<file path="src/rtl/dff_pipe.sv">
// Valid/ready pipeline of DEPTH valid-qualified registers with bubble collapse
// and synchronous flush; used for retiming and latency balancing.
module dff_pipe #(
    parameter int               WIDTH   = 8,
    parameter int               DEPTH   = 4,
    parameter logic [WIDTH-1:0] RST_VAL = '0
) (
    input  logic                       clk,
    input  logic                       rst,
    input  logic                       flush,
    input  logic                       in_valid,
    output logic                       in_ready,
    input  logic [WIDTH-1:0]           din,
    output logic                       out_valid,
    input  logic                       out_ready,
    output logic [WIDTH-1:0]           dout,
    output logic [$clog2(DEPTH+1)-1:0] occupancy
);

    localparam int OCC_W = $clog2(DEPTH+1);

    logic [DEPTH-1:0] v;
    logic [DEPTH-1:0] adv;
    logic [WIDTH-1:0] d [DEPTH];
    logic             take;

    // A stage may load when it is empty or everything downstream of it moves.
    always_comb begin
        logic ripple;
        adv    = '0;
        ripple = !v[DEPTH-1] | out_ready;
        adv[DEPTH-1] = ripple;
        for (int i = DEPTH - 2; i >= 0; i--) begin
            ripple = !v[i] | ripple;
            adv[i] = ripple;
        end
    end

    assign in_ready = adv[0] & ~flush;
    assign take     = in_valid & in_ready;

    always_ff @(posedge clk or negedge rst) begin
        if (!rst) begin
            v <= '0;
            for (int i = 0; i < DEPTH; i++) begin
                d[i] <= RST_VAL;
            end
        end else if (flush) begin
            v <= '0;
        end else begin
            if (adv[0]) begin
                v[0] <= take;
                if (take) begin
                    d[0] <= din;
                end
            end
            // Bubbles advance their valid bit only; data registers keep the last word.
            for (int i = 1; i < DEPTH; i++) begin
                if (adv[i]) begin
                    v[i] <= v[i-1];
                    if (v[i-1]) begin
                        d[i] <= d[i-1];
                    end
                end
            end
        end
    end

    assign out_valid = v[DEPTH-1];
    assign dout      = d[DEPTH-1];

    always_comb begin
        occupancy = '0;
        for (int i = 0; i < DEPTH; i++) begin
            occupancy = occupancy + OCC_W'(v[i]);
        end
    end

endmodule
</file>
<file path="config.mk">
export PLATFORM = asap7
export DESIGN_NAME = dff_pipe
export DESIGN_NICKNAME = d
export VERILOG_FILES = /design/src/rtl/dff_pipe.sv
export SDC_FILE = /design/constraint.sdc
export NUM_CORES = 1
export LEC_CHECK = 0
export ABC_AREA = 0
export BUFFER_PORTS_ARGS = -buffer_cell BUFx4_ASAP7_75t_R
export CORE_MARGIN = 1.2
export CORE_UTILIZATION = 59
export CORNER = WC
export CTS_BUF_LIST = BUFx4_ASAP7_75t_R BUFx8_ASAP7_75t_R
export DETAILED_ROUTE_END_ITERATION = 10
export MAX_ROUTING_LAYER = M5
export PLACE_DENSITY = 0.79
export RECOVER_POWER = 100
export SYNTH_ARGS = -nofsm -noshare
export SYNTH_HDL_FRONTEND = slang
export SYNTH_SLANG_ARGS = --single-unit
</file>
<file path="constraint.sdc">
# times in ps, capacitances in fF
create_clock -name clk -period 453 [get_ports clk]
set_clock_uncertainty 15 [all_clocks]
set_input_delay 22.65 -clock clk [delete_from_list [all_inputs] [get_ports clk]]
set_output_delay 22.65 -clock clk [all_outputs]
set_load 1 [all_outputs]
</file>
==> run summary, run 1 <==
total track usage: 8.70%
Slew @ Worst Pin: 230 ps
Max-cap violations: 0
I/O Buffers: 25
Placed Instances: 256
Critical Path Source Type: register
grt ovf: 0
Seq cells post-synth: 36
M2 WL: 129 um
Clock Latency Late Sink: 78 ps
LEAKAGE: 0.308 uW
CTS Sinks: 36
M3 wire length: 210 um
GP Congestion: 0.516
Core Area: 40.2 sq um
CTS tree: built
Nets: 250
pin count of the biggest net entering global routing: 37
H-tree depth: 2
post-synthesis cell area: 25.1 sq um
Routed Wire Length: 379 um
setup TNS: -39.4 ps
crit path max fanout: 2
Ys Warns: 1
DRC errors left: 0
final worst slack: -23.8 ps
routed vias: 1,564
router iterations before antenna repair: 3
Worst Path Buf+Inv: 4
CP endpoint kind: output pin
Max Fclk: 2100 MHz
# IOs: 26
die height: 8.92 um
Hold/Removal Path Class: input port to register
Pwr Density: 5530 nW/um^2
Post-DRT Antenna Nets: 0
Setup CP Type: register to output pin
Mean Syn Cell Area: 0.158 sq um
row count: 23
Clock Path Buffers: 2
clk root buf: BUFx4
clock-pin slew of the registers on the worst-case setup and hold paths: 33 ps
Peak VDD IR: 2800 uV
die span in x: 8.92 um
Starting Density: 62.4%
Layout area overhead: 27.8%
hpwl dp: 304 um
total CTS buffers: 5
Setup Viol. Count Final: 2
post-synthesis sequential area ratio: 54.4%
# diodes: 0
first-pass GRT wire length: 685 um
failing checks: setup timing
period utilization: 105%
CP dominant cell by count: INVx2
WP data required: 415 ps
Vias/cell: 5.53
RSZ-0062 raised after global routing: true
routed length per placed instance: 1.34 um
number of distinct library cells after synthesis: 23
Crit path max-delay family: buffers and inverters
proportion of layout cells with a drive suffix above 1: 33.3%
Max Transition Viols Final: 0
Period minus WS final: 477 ps
status: finished with violations
Post-Synthesis Cells: 159
post-layout util: 79.7%
max layer used: M5
endpoints failing hold: 0
normalized max-slew margin: 28.1%
Crit-path slowest cell: DFFASRHQNx1
M4 wire length: 30 um
WP data arrival: 439 ps
Final Non-Filler Cells: 283
crit path cell chain: INVx2 > FAx1 > BUFx2 > OR4x2 > INVx2 > BUFx6f
DRT iter0 DRCs: 4
vias in the first global route: 1,616
slowest stage delay, CP: 103 ps
Total Die Area: 79.6 sq um
cells by family (layout without fill, tap and decap cells):
| family | count (synthesis) | in the layout | synth area share (%) |
|---|---|---|---|
| other | 1 | 36 | 0.174 |
| DFF | 36 | 36 | 54.4 |
| AOI/OAI and AO/OA | 36 | 36 | 16.3 |
| and+or+nand+nor | 46 | 46 | 18.1 |
| adders and majority gates | 1 | 1 | 0.813 |
| xor gates and xnor gates | 2 | 2 | 1.28 |
| buffers and inverters | 37 | 80 | 9.00 |
sequential cells by signal, summed over array words and instances (netlist names):
name	count
d	24
dout	8
v	4
metrics by stage:
step                hold slack (ps)  power, uW  setup WS [ps]  area, sq um
CTS                            1.52        178          -24.3         31.9
detailed placement             40.0        131           35.3         29.7
global placement               40.0        130           53.3         29.7
finish                         2.00        177          -23.8         32.1
global route                   3.10        184          -45.7         32.1
floorplan                     -20.6        120           57.7         26.6
cell usage in the layout, fill, tap and decap left out:
cell	count
INVx1	18
BUFx4	27
INVx2	6
BUFx2	23
OR4x2	2
OR2x2	1
FAx1	1
AND2x2	1
NAND2x1	1
NOR2x1	4
AO21x2	8
AND3x1	24
OR5x1	1
XOR2x2	1
BUFx8	1
NAND3x2	1
AND4x1	8
BUFx6f	3
TIEHIx1	36
BUFx3	2
AOI21x1	28
NAND2x2	2
DFFASRHQNx1	36
XNOR2x2	1
OR3x1	1
worst register-to-register path, delay by kind of cell (launching register included):
kind                   cells  stage delay, ps
and+or+nand+nor            2             105
AOI/OAI and AO/OA          1              38
buffers and inverters      4             167
DFF                        1             103
final timing paths:
path | depth (start not counted) | to | from | slack [ps]
min in group asynchronous | 3 | d[13] | rst | 28
max | 6 | occupancy[2] | v[3] | -24
max in group asynchronous | 3 | d[11] | rst | 348
min | 3 | d[24] | in_valid | 2
max reg2reg | 7 | d[30] | v[3] | 22
min reg2reg | 1 | d[9] | d[9] | 67
where the power goes:
group	internal (uW)	switching (uW)	leakage [uW]
Clock	22.3	23.2	0.0130
Sequential	84.0	10.2	0.0931
Combinational	21.5	15.9	0.202
repair_timing:
item,CTS,global route
resized for setup,7,4
setup buffers,4,2
hold buffers,14,0
endpoints found under the hold margin,48,0
endpoints found under the setup margin,4,4
pin swaps,4,3
cell type report:
class / instances / area [sq um]
multi-input cells: 85 / 9.16
fillers: 183 / 8.16
tie cells: 36 / 1.57
clock buffers: 6 / 0.685
flip-flops and latches: 36 / 13.6
inverters: 22 / 1.02
well taps: 46 / 1.34
repair buffers: 50 / 4.53
clock inverters: 2 / 0.117
metal layers:
layer | up-vias | track usage [%]
M7 | - | -
M6 | 0 | -
M5 | 0 | 1.96
M4 | 11 | 2.66
M3 | 64 | 14.9
M2 | 851 | 12.9
M1 | 638 | -
Yosys cell counts, drive strengths merged:
library cell  number  share of area, %
OR3                1              0.35
OR5                1              0.46
FA                 1              0.81
XNOR2              1              0.64
INV               22               3.9
OR4                2              0.93
AND3              24               8.4
AO21               8               3.3
NOR2               4               1.4
TIEHI              1              0.17
AND2               1              0.35
OR2                1              0.35
NAND3              1               1.2
BUF               15               5.1
AND4               8               3.3
XOR2               1              0.64
DFFASRHQN         36                54
AOI21             28                13
NAND2              3               1.5
Note: power is estimated with default switching activity, not from simulation.
==> run 2, diff against run 1 <==
--- a/config.mk
+++ b/config.mk
@@ -7,13 +7,16 @@
 export LEC_CHECK = 0
 export ABC_AREA = 0
 export BUFFER_PORTS_ARGS = -buffer_cell BUFx4_ASAP7_75t_R
+export CELL_PAD_IN_SITES_DETAIL_PLACEMENT = 0
+export CELL_PAD_IN_SITES_GLOBAL_PLACEMENT = 1
 export CORE_MARGIN = 1.2
-export CORE_UTILIZATION = 59
+export CORE_UTILIZATION = 48
 export CORNER = WC
 export CTS_BUF_LIST = BUFx4_ASAP7_75t_R BUFx8_ASAP7_75t_R
 export DETAILED_ROUTE_END_ITERATION = 10
+export GPL_TIMING_DRIVEN = 0
 export MAX_ROUTING_LAYER = M5
-export PLACE_DENSITY = 0.79
+export PLACE_DENSITY = 0.78
 export RECOVER_POWER = 100
 export SYNTH_ARGS = -nofsm -noshare
 export SYNTH_HDL_FRONTEND = slang
==> run 2 against run 1 <==
  * The flow still finishes with violations (setup timing)
  * Sequential cell count unchanged
  * Utilization shrank 14 points
  * Global-route usage is 0.92 points lower
  * Sequential power about the same
  * Die area up 17%
  * Sequential share of layout area is 1.3 points lower
  * Cell count increased by 6.4%
  * Non-clock buffer count increased by 12
  * Count of clock-buffer cells in the layout decreased by 1
==> run summary, run 2 (synthesis gave the netlist of run 1 again) <==
first-pass GRT wire length: 690 um
total CTS buffers: 5
Total Die Area: 92.8 sq um
Post-DRT Antenna Nets: 0
H-tree depth: 2
Crit Reg-Reg Startpoint: v[3]
I/O Buffers: 23
Nets: 262
row count: 26
LEAKAGE: 0.323 uW
crit path cell chain: INVx2 > FAx1 > BUFx3 > OR4x2 > INVx2 > BUFx6f
endpoints failing hold: 0
RSZ-0062 raised after global routing: true
crit path max fanout: 3
die height: 9.63 um
WHS: 6.73 ps
Peak VDD IR: 1440 uV
WP data arrival: 432 ps
GP Congestion: 0.577
Largest Register: d
routed length per placed instance: 1.33 um
Critical Path Source Type: register
vias in the first global route: 1,672
Setup CP Type: register to output pin
CP dominant cell by count: INVx2
Vias/cell: 5.49
Max Fclk: 2130 MHz
final worst slack: -16.6 ps
Pwr Density: 5390 nW/um^2
Max-cap violations: 0
grt ovf: 0
die span in x: 9.63 um
DRT iter0 DRCs: 0
Layout fillers: 287
Worst Reg-to-Reg Cells: 6
proportion of layout cells with a drive suffix above 1: 36.1%
Starting Density: 49.8%
routed vias: 1,652
CTS Sinks: 36
normalized max-slew margin: 26.0%
Multi-input gate area: 9.16 sq um
max FFs per register: 24
CTS tree: built
Core Area: 50.4 sq um
Routed Wire Length: 400 um
clock-pin slew of the registers on the worst-case setup and hold paths: 34 ps
Max Transition Viols Final: 0
post-layout util: 65.6%
Setup Viol. Count Final: 2
WP data required: 415 ps
Layout area overhead: 31.8%
Hold Crit Start: flush
Clock Latency Late Sink: 79 ps
CP endpoint kind: output pin
Crit-path slowest cell: DFFASRHQNx1
total track usage: 7.77%
most frequent cells in the layout: 36 x DFFASRHQNx1, 36 x TIEHIx1, 33 x BUFx2
# IOs: 26
Hold/Removal Path Class: input port to register
pin count of the biggest net entering global routing: 37
Period minus WS final: 470 ps
clk root buf: BUFx4
FF-to-FF setup slack: 43 ps
status: finished with violations
# diodes: 0
worst flop-to-flop path endpoint: d[28]
router iterations before antenna repair: 1
Hold Path End: v[0]
Sequential Area: 13.6 sq um
failing checks: setup timing
DRC errors left: 0
period utilization: 104%
hpwl dp: 303 um
slowest stage delay, CP: 110 ps
Clock Path Buffers: 2
Slew @ Worst Pin: 237 ps
Worst Hold Path Cells: 4
run 2: metrics by stage:
step	cell area, sq um	std cells	setup slack, ps	total power [uW]	TNS, ps
3_5_place_dp	30.5	269	3.71	135	0
4_1_cts	33.0	300	0.623	179	0
2_1_floorplan	26.6	194	57.7	120	0
5_1_grt	33.1	301	-28.4	185	-68.5
6_report	33.1	301	-16.6	178	-31.8
3_3_place_gp	30.5	269	15.5	134	0
run 2: repair_timing:
action                                 in CTS  in global routing
setup endpoints to repair                   4                  4
hold buffers                               14                  0
endpoints found under the hold margin      48                  0
pin swaps                                   4                  1
setup buffers                               9                  1
gates resized for setup                     7                  1
run 2: worst max-delay path by stage:
stage          start      endpoint  slack (ps)  cells after the start
6_report        v[3]  occupancy[2]         -17                      6
5_1_grt         v[3]  occupancy[2]         -28                      6
4_1_cts         v[0]  occupancy[1]         0.6                      6
3_5_place_dp    v[1]  occupancy[1]           4                      5
3_3_place_gp    v[0]  occupancy[2]          16                      5
2_1_floorplan   v[3]  occupancy[2]          58                      4
run 2: critical path: cells and delay by family (launching register included):
family                   cells  cell delay [ps]
flip-flops                   1              110
buffers and inverters        4              107
adder cells (fa/ha/maj)      1               70
AND/OR/NAND/NOR              1               65
run 2: power by group:
part	total, uW	leakage, uW	internal, uW	switching (uW)
logic	41.7	0.219	24.5	16.9
registers	94.3	0.0931	84.0	10.2
clock network	42.3	0.0114	17.6	24.7
run 2: final cells by class:
class | instances | share of cell area, %
plain buffers | 15 | 3.70
clock buffers | 5 | 1.54
clock inverters | 3 | 0.661
inverters | 22 | 3.04
multi-input cells | 85 | 27.7
flip-flops and latches | 36 | 41.3
well taps | 52 | 4.58
tie cells | 36 | 4.76
repair buffers | 47 | 12.8
run 2: metal layers:
metal / global-route usage [%] / vias up / routed length, um
M1: - / 662 / -
M2: 10.2 / 922 / 137
M3: 13.9 / 54 / 223
M4: 2.84 / 14 / 27
M5: 1.88 / 0 / 12
M6: - / 0 / 0
M7: - / - / 0
==> run 3, diff against run 2 <==
--- a/config.mk
+++ b/config.mk
@@ -16,7 +16,7 @@
 export DETAILED_ROUTE_END_ITERATION = 10
 export GPL_TIMING_DRIVEN = 0
 export MAX_ROUTING_LAYER = M5
-export PLACE_DENSITY = 0.78
+export PLACE_DENSITY_LB_ADDON = 0.1
 export RECOVER_POWER = 100
 export SYNTH_ARGS = -nofsm -noshare
 export SYNTH_HDL_FRONTEND = slang
==> run 3 against run 2 <==
  * Fmax rose by 3.7%
  * Register-to-register slack got worse by 9 ps
  * Sequential share of layout area is 0.25 points lower
  * The flow now finishes without violations
  * Wire length is 3.8% lower
  * Combinational power about the same
  * Sequential power barely moved
  * Non-clock buffer count is the same
==> run summary, run 3 (synthesis gave the netlist of run 1 again) <==
pin count of the biggest net entering global routing: 37
Clock Path Buffers: 2
Routed Wire Length: 385 um
# diodes: 0
H-tree depth: 2
WP data required: 415 ps
worst slack, placed: 2.00 ps
Max-cap violations: 0
Layout area overhead: 32.6%
routed vias: 1,576
status: completed
Post-DP Area: 30.5 sq um
crit path max fanout: 3
Nets: 262
hpwl dp: 298 um
normalized max-slew margin: 27.9%
total track usage: 7.74%
final worst slack: 0.201 ps
CTS Sinks: 36
Layout fillers: 276
grt ovf: 0
Max Fclk: 2210 MHz
Core Area: 50.4 sq um
WP data arrival: 415 ps
Worst Reg-to-Reg Cells: 6
fin area: 33.3 sq um
Worst Hold Path Cells: 4
CTS tree: built
RSZ-0062 raised after global routing: true
row count: 26
period utilization: 100%
routed length per placed instance: 1.28 um
proportion of layout cells with a drive suffix above 1: 36.3%
Total Die Area: 92.8 sq um
die span in x: 9.63 um
Max Transition Viols Final: 0
CP endpoint kind: output pin
endpoints failing hold: 0
DRC errors left: 0
Clock Latency Late Sink: 78 ps
Vias/cell: 5.25
Post-DRT Antenna Nets: 0
Critical Path Source Type: register
Largest Register: d
Period minus WS final: 453 ps
total CTS buffers: 5
GP Congestion: 0.553
router iterations before antenna repair: 2
vias in the first global route: 1,625
I/O Buffers: 23
LEAKAGE: 0.330 uW
DRT iter0 DRCs: 15
Hold/Removal Path Class: input port to register
# IOs: 26
max FFs per register: 24
die height: 9.63 um
Starting Density: 49.8%
Pwr Density: 5560 nW/um^2
clk root buf: BUFx4
Setup CP Type: register to output pin
clock-pin slew of the registers on the worst-case setup and hold paths: 30 ps
Peak VDD IR: 1200 uV
most frequent cells in the layout: 36 x DFFASRHQNx1, 36 x TIEHIx1, 32 x BUFx2
Setup Viol. Count Final: 0
Slew @ Worst Pin: 231 ps
first-pass GRT wire length: 681 um
## run 3: cell types whose count changed in the layout (fill, tap and decap cells not counted)
cell | previous run | this run
INVx5 | 1 | 0
BUFx8 | 0 | 2
BUFx2 | 33 | 32
BUFx3 | 4 | 5
BUFx4 | 26 | 25
BUFx6f | 3 | 4
INVx1 | 19 | 18
INVx2 | 5 | 4
## run 3: worst paths after layout
check | startpoint | to | slack, ps
setup reg to reg | v[3] | d[24] | 34
hold / removal | flush | v[2] | 9
min in group asynchronous | rst | dout[3] | 26
setup / recovery | v[3] | occupancy[0] | 0.2
hold reg to reg | d[18] | d[18] | 67
max in group asynchronous | rst | d[12] | 348
## run 3: power by group
part,switching [uW],internal (uW)
Combinational,16.9,24.9
Sequential,10.0,84.1
Clock,21.6,27.1
## run 3: cell type report
cell class / instances / area (sq um) / area share, %
clock buffers: 7 / 0.860 / 2.58
flip-flops and latches: 36 / 13.6 / 41.0
well taps: 52 / 1.52 / 4.56
plain buffers: 15 / 1.22 / 3.68
tie cells: 36 / 1.57 / 4.73
inverters: 22 / 1.02 / 3.07
repair buffers: 47 / 4.29 / 12.9
multi-input cells: 85 / 9.16 / 27.5
## run 3: routing by layer
layer | GRT usage, % | vias up | routed length [um]
M1 | - | 661 | -
M2 | 10.1 | 849 | 129
M7 | - | - | 0
M4 | 2.61 | 16 | 30
M6 | - | 0 | 0
M3 | 13.8 | 50 | 214
M5 | 2.20 | 0 | 10
## run 3: worst max-delay path, stage by stage, from the launching register on
cell         delay (ps)
DFFASRHQNx1         108
INVx2                26
FAx1                 61
BUFx3                39
BUFx3                28
XOR2x2               49
BUFx6f               24
## run 3: metrics by stage
step	setup TNS (ps)	hold WS (ps)	std cells	utilization, %	power (uW)
final	0	9.33	300	66.0	185
after global routing	-63.1	6.82	300	66.0	193
after CTS	0	6.45	298	65.7	186
after detailed placement	0	40.1	269	60.5	135
after global placement	0	39.4	269	60.5	134
after floorplan	0	-20.6	194	-	120
## run 3: repair_timing
action / 4_1_cts / 5_1_grt
endpoints found under the hold margin: 48 / 0
endpoints found under the setup margin: 4 / 4
setup buffers: 8 / 2
pin swaps: 4 / 1
hold buffers: 14 / 0
gates resized for setup: 9 / 3
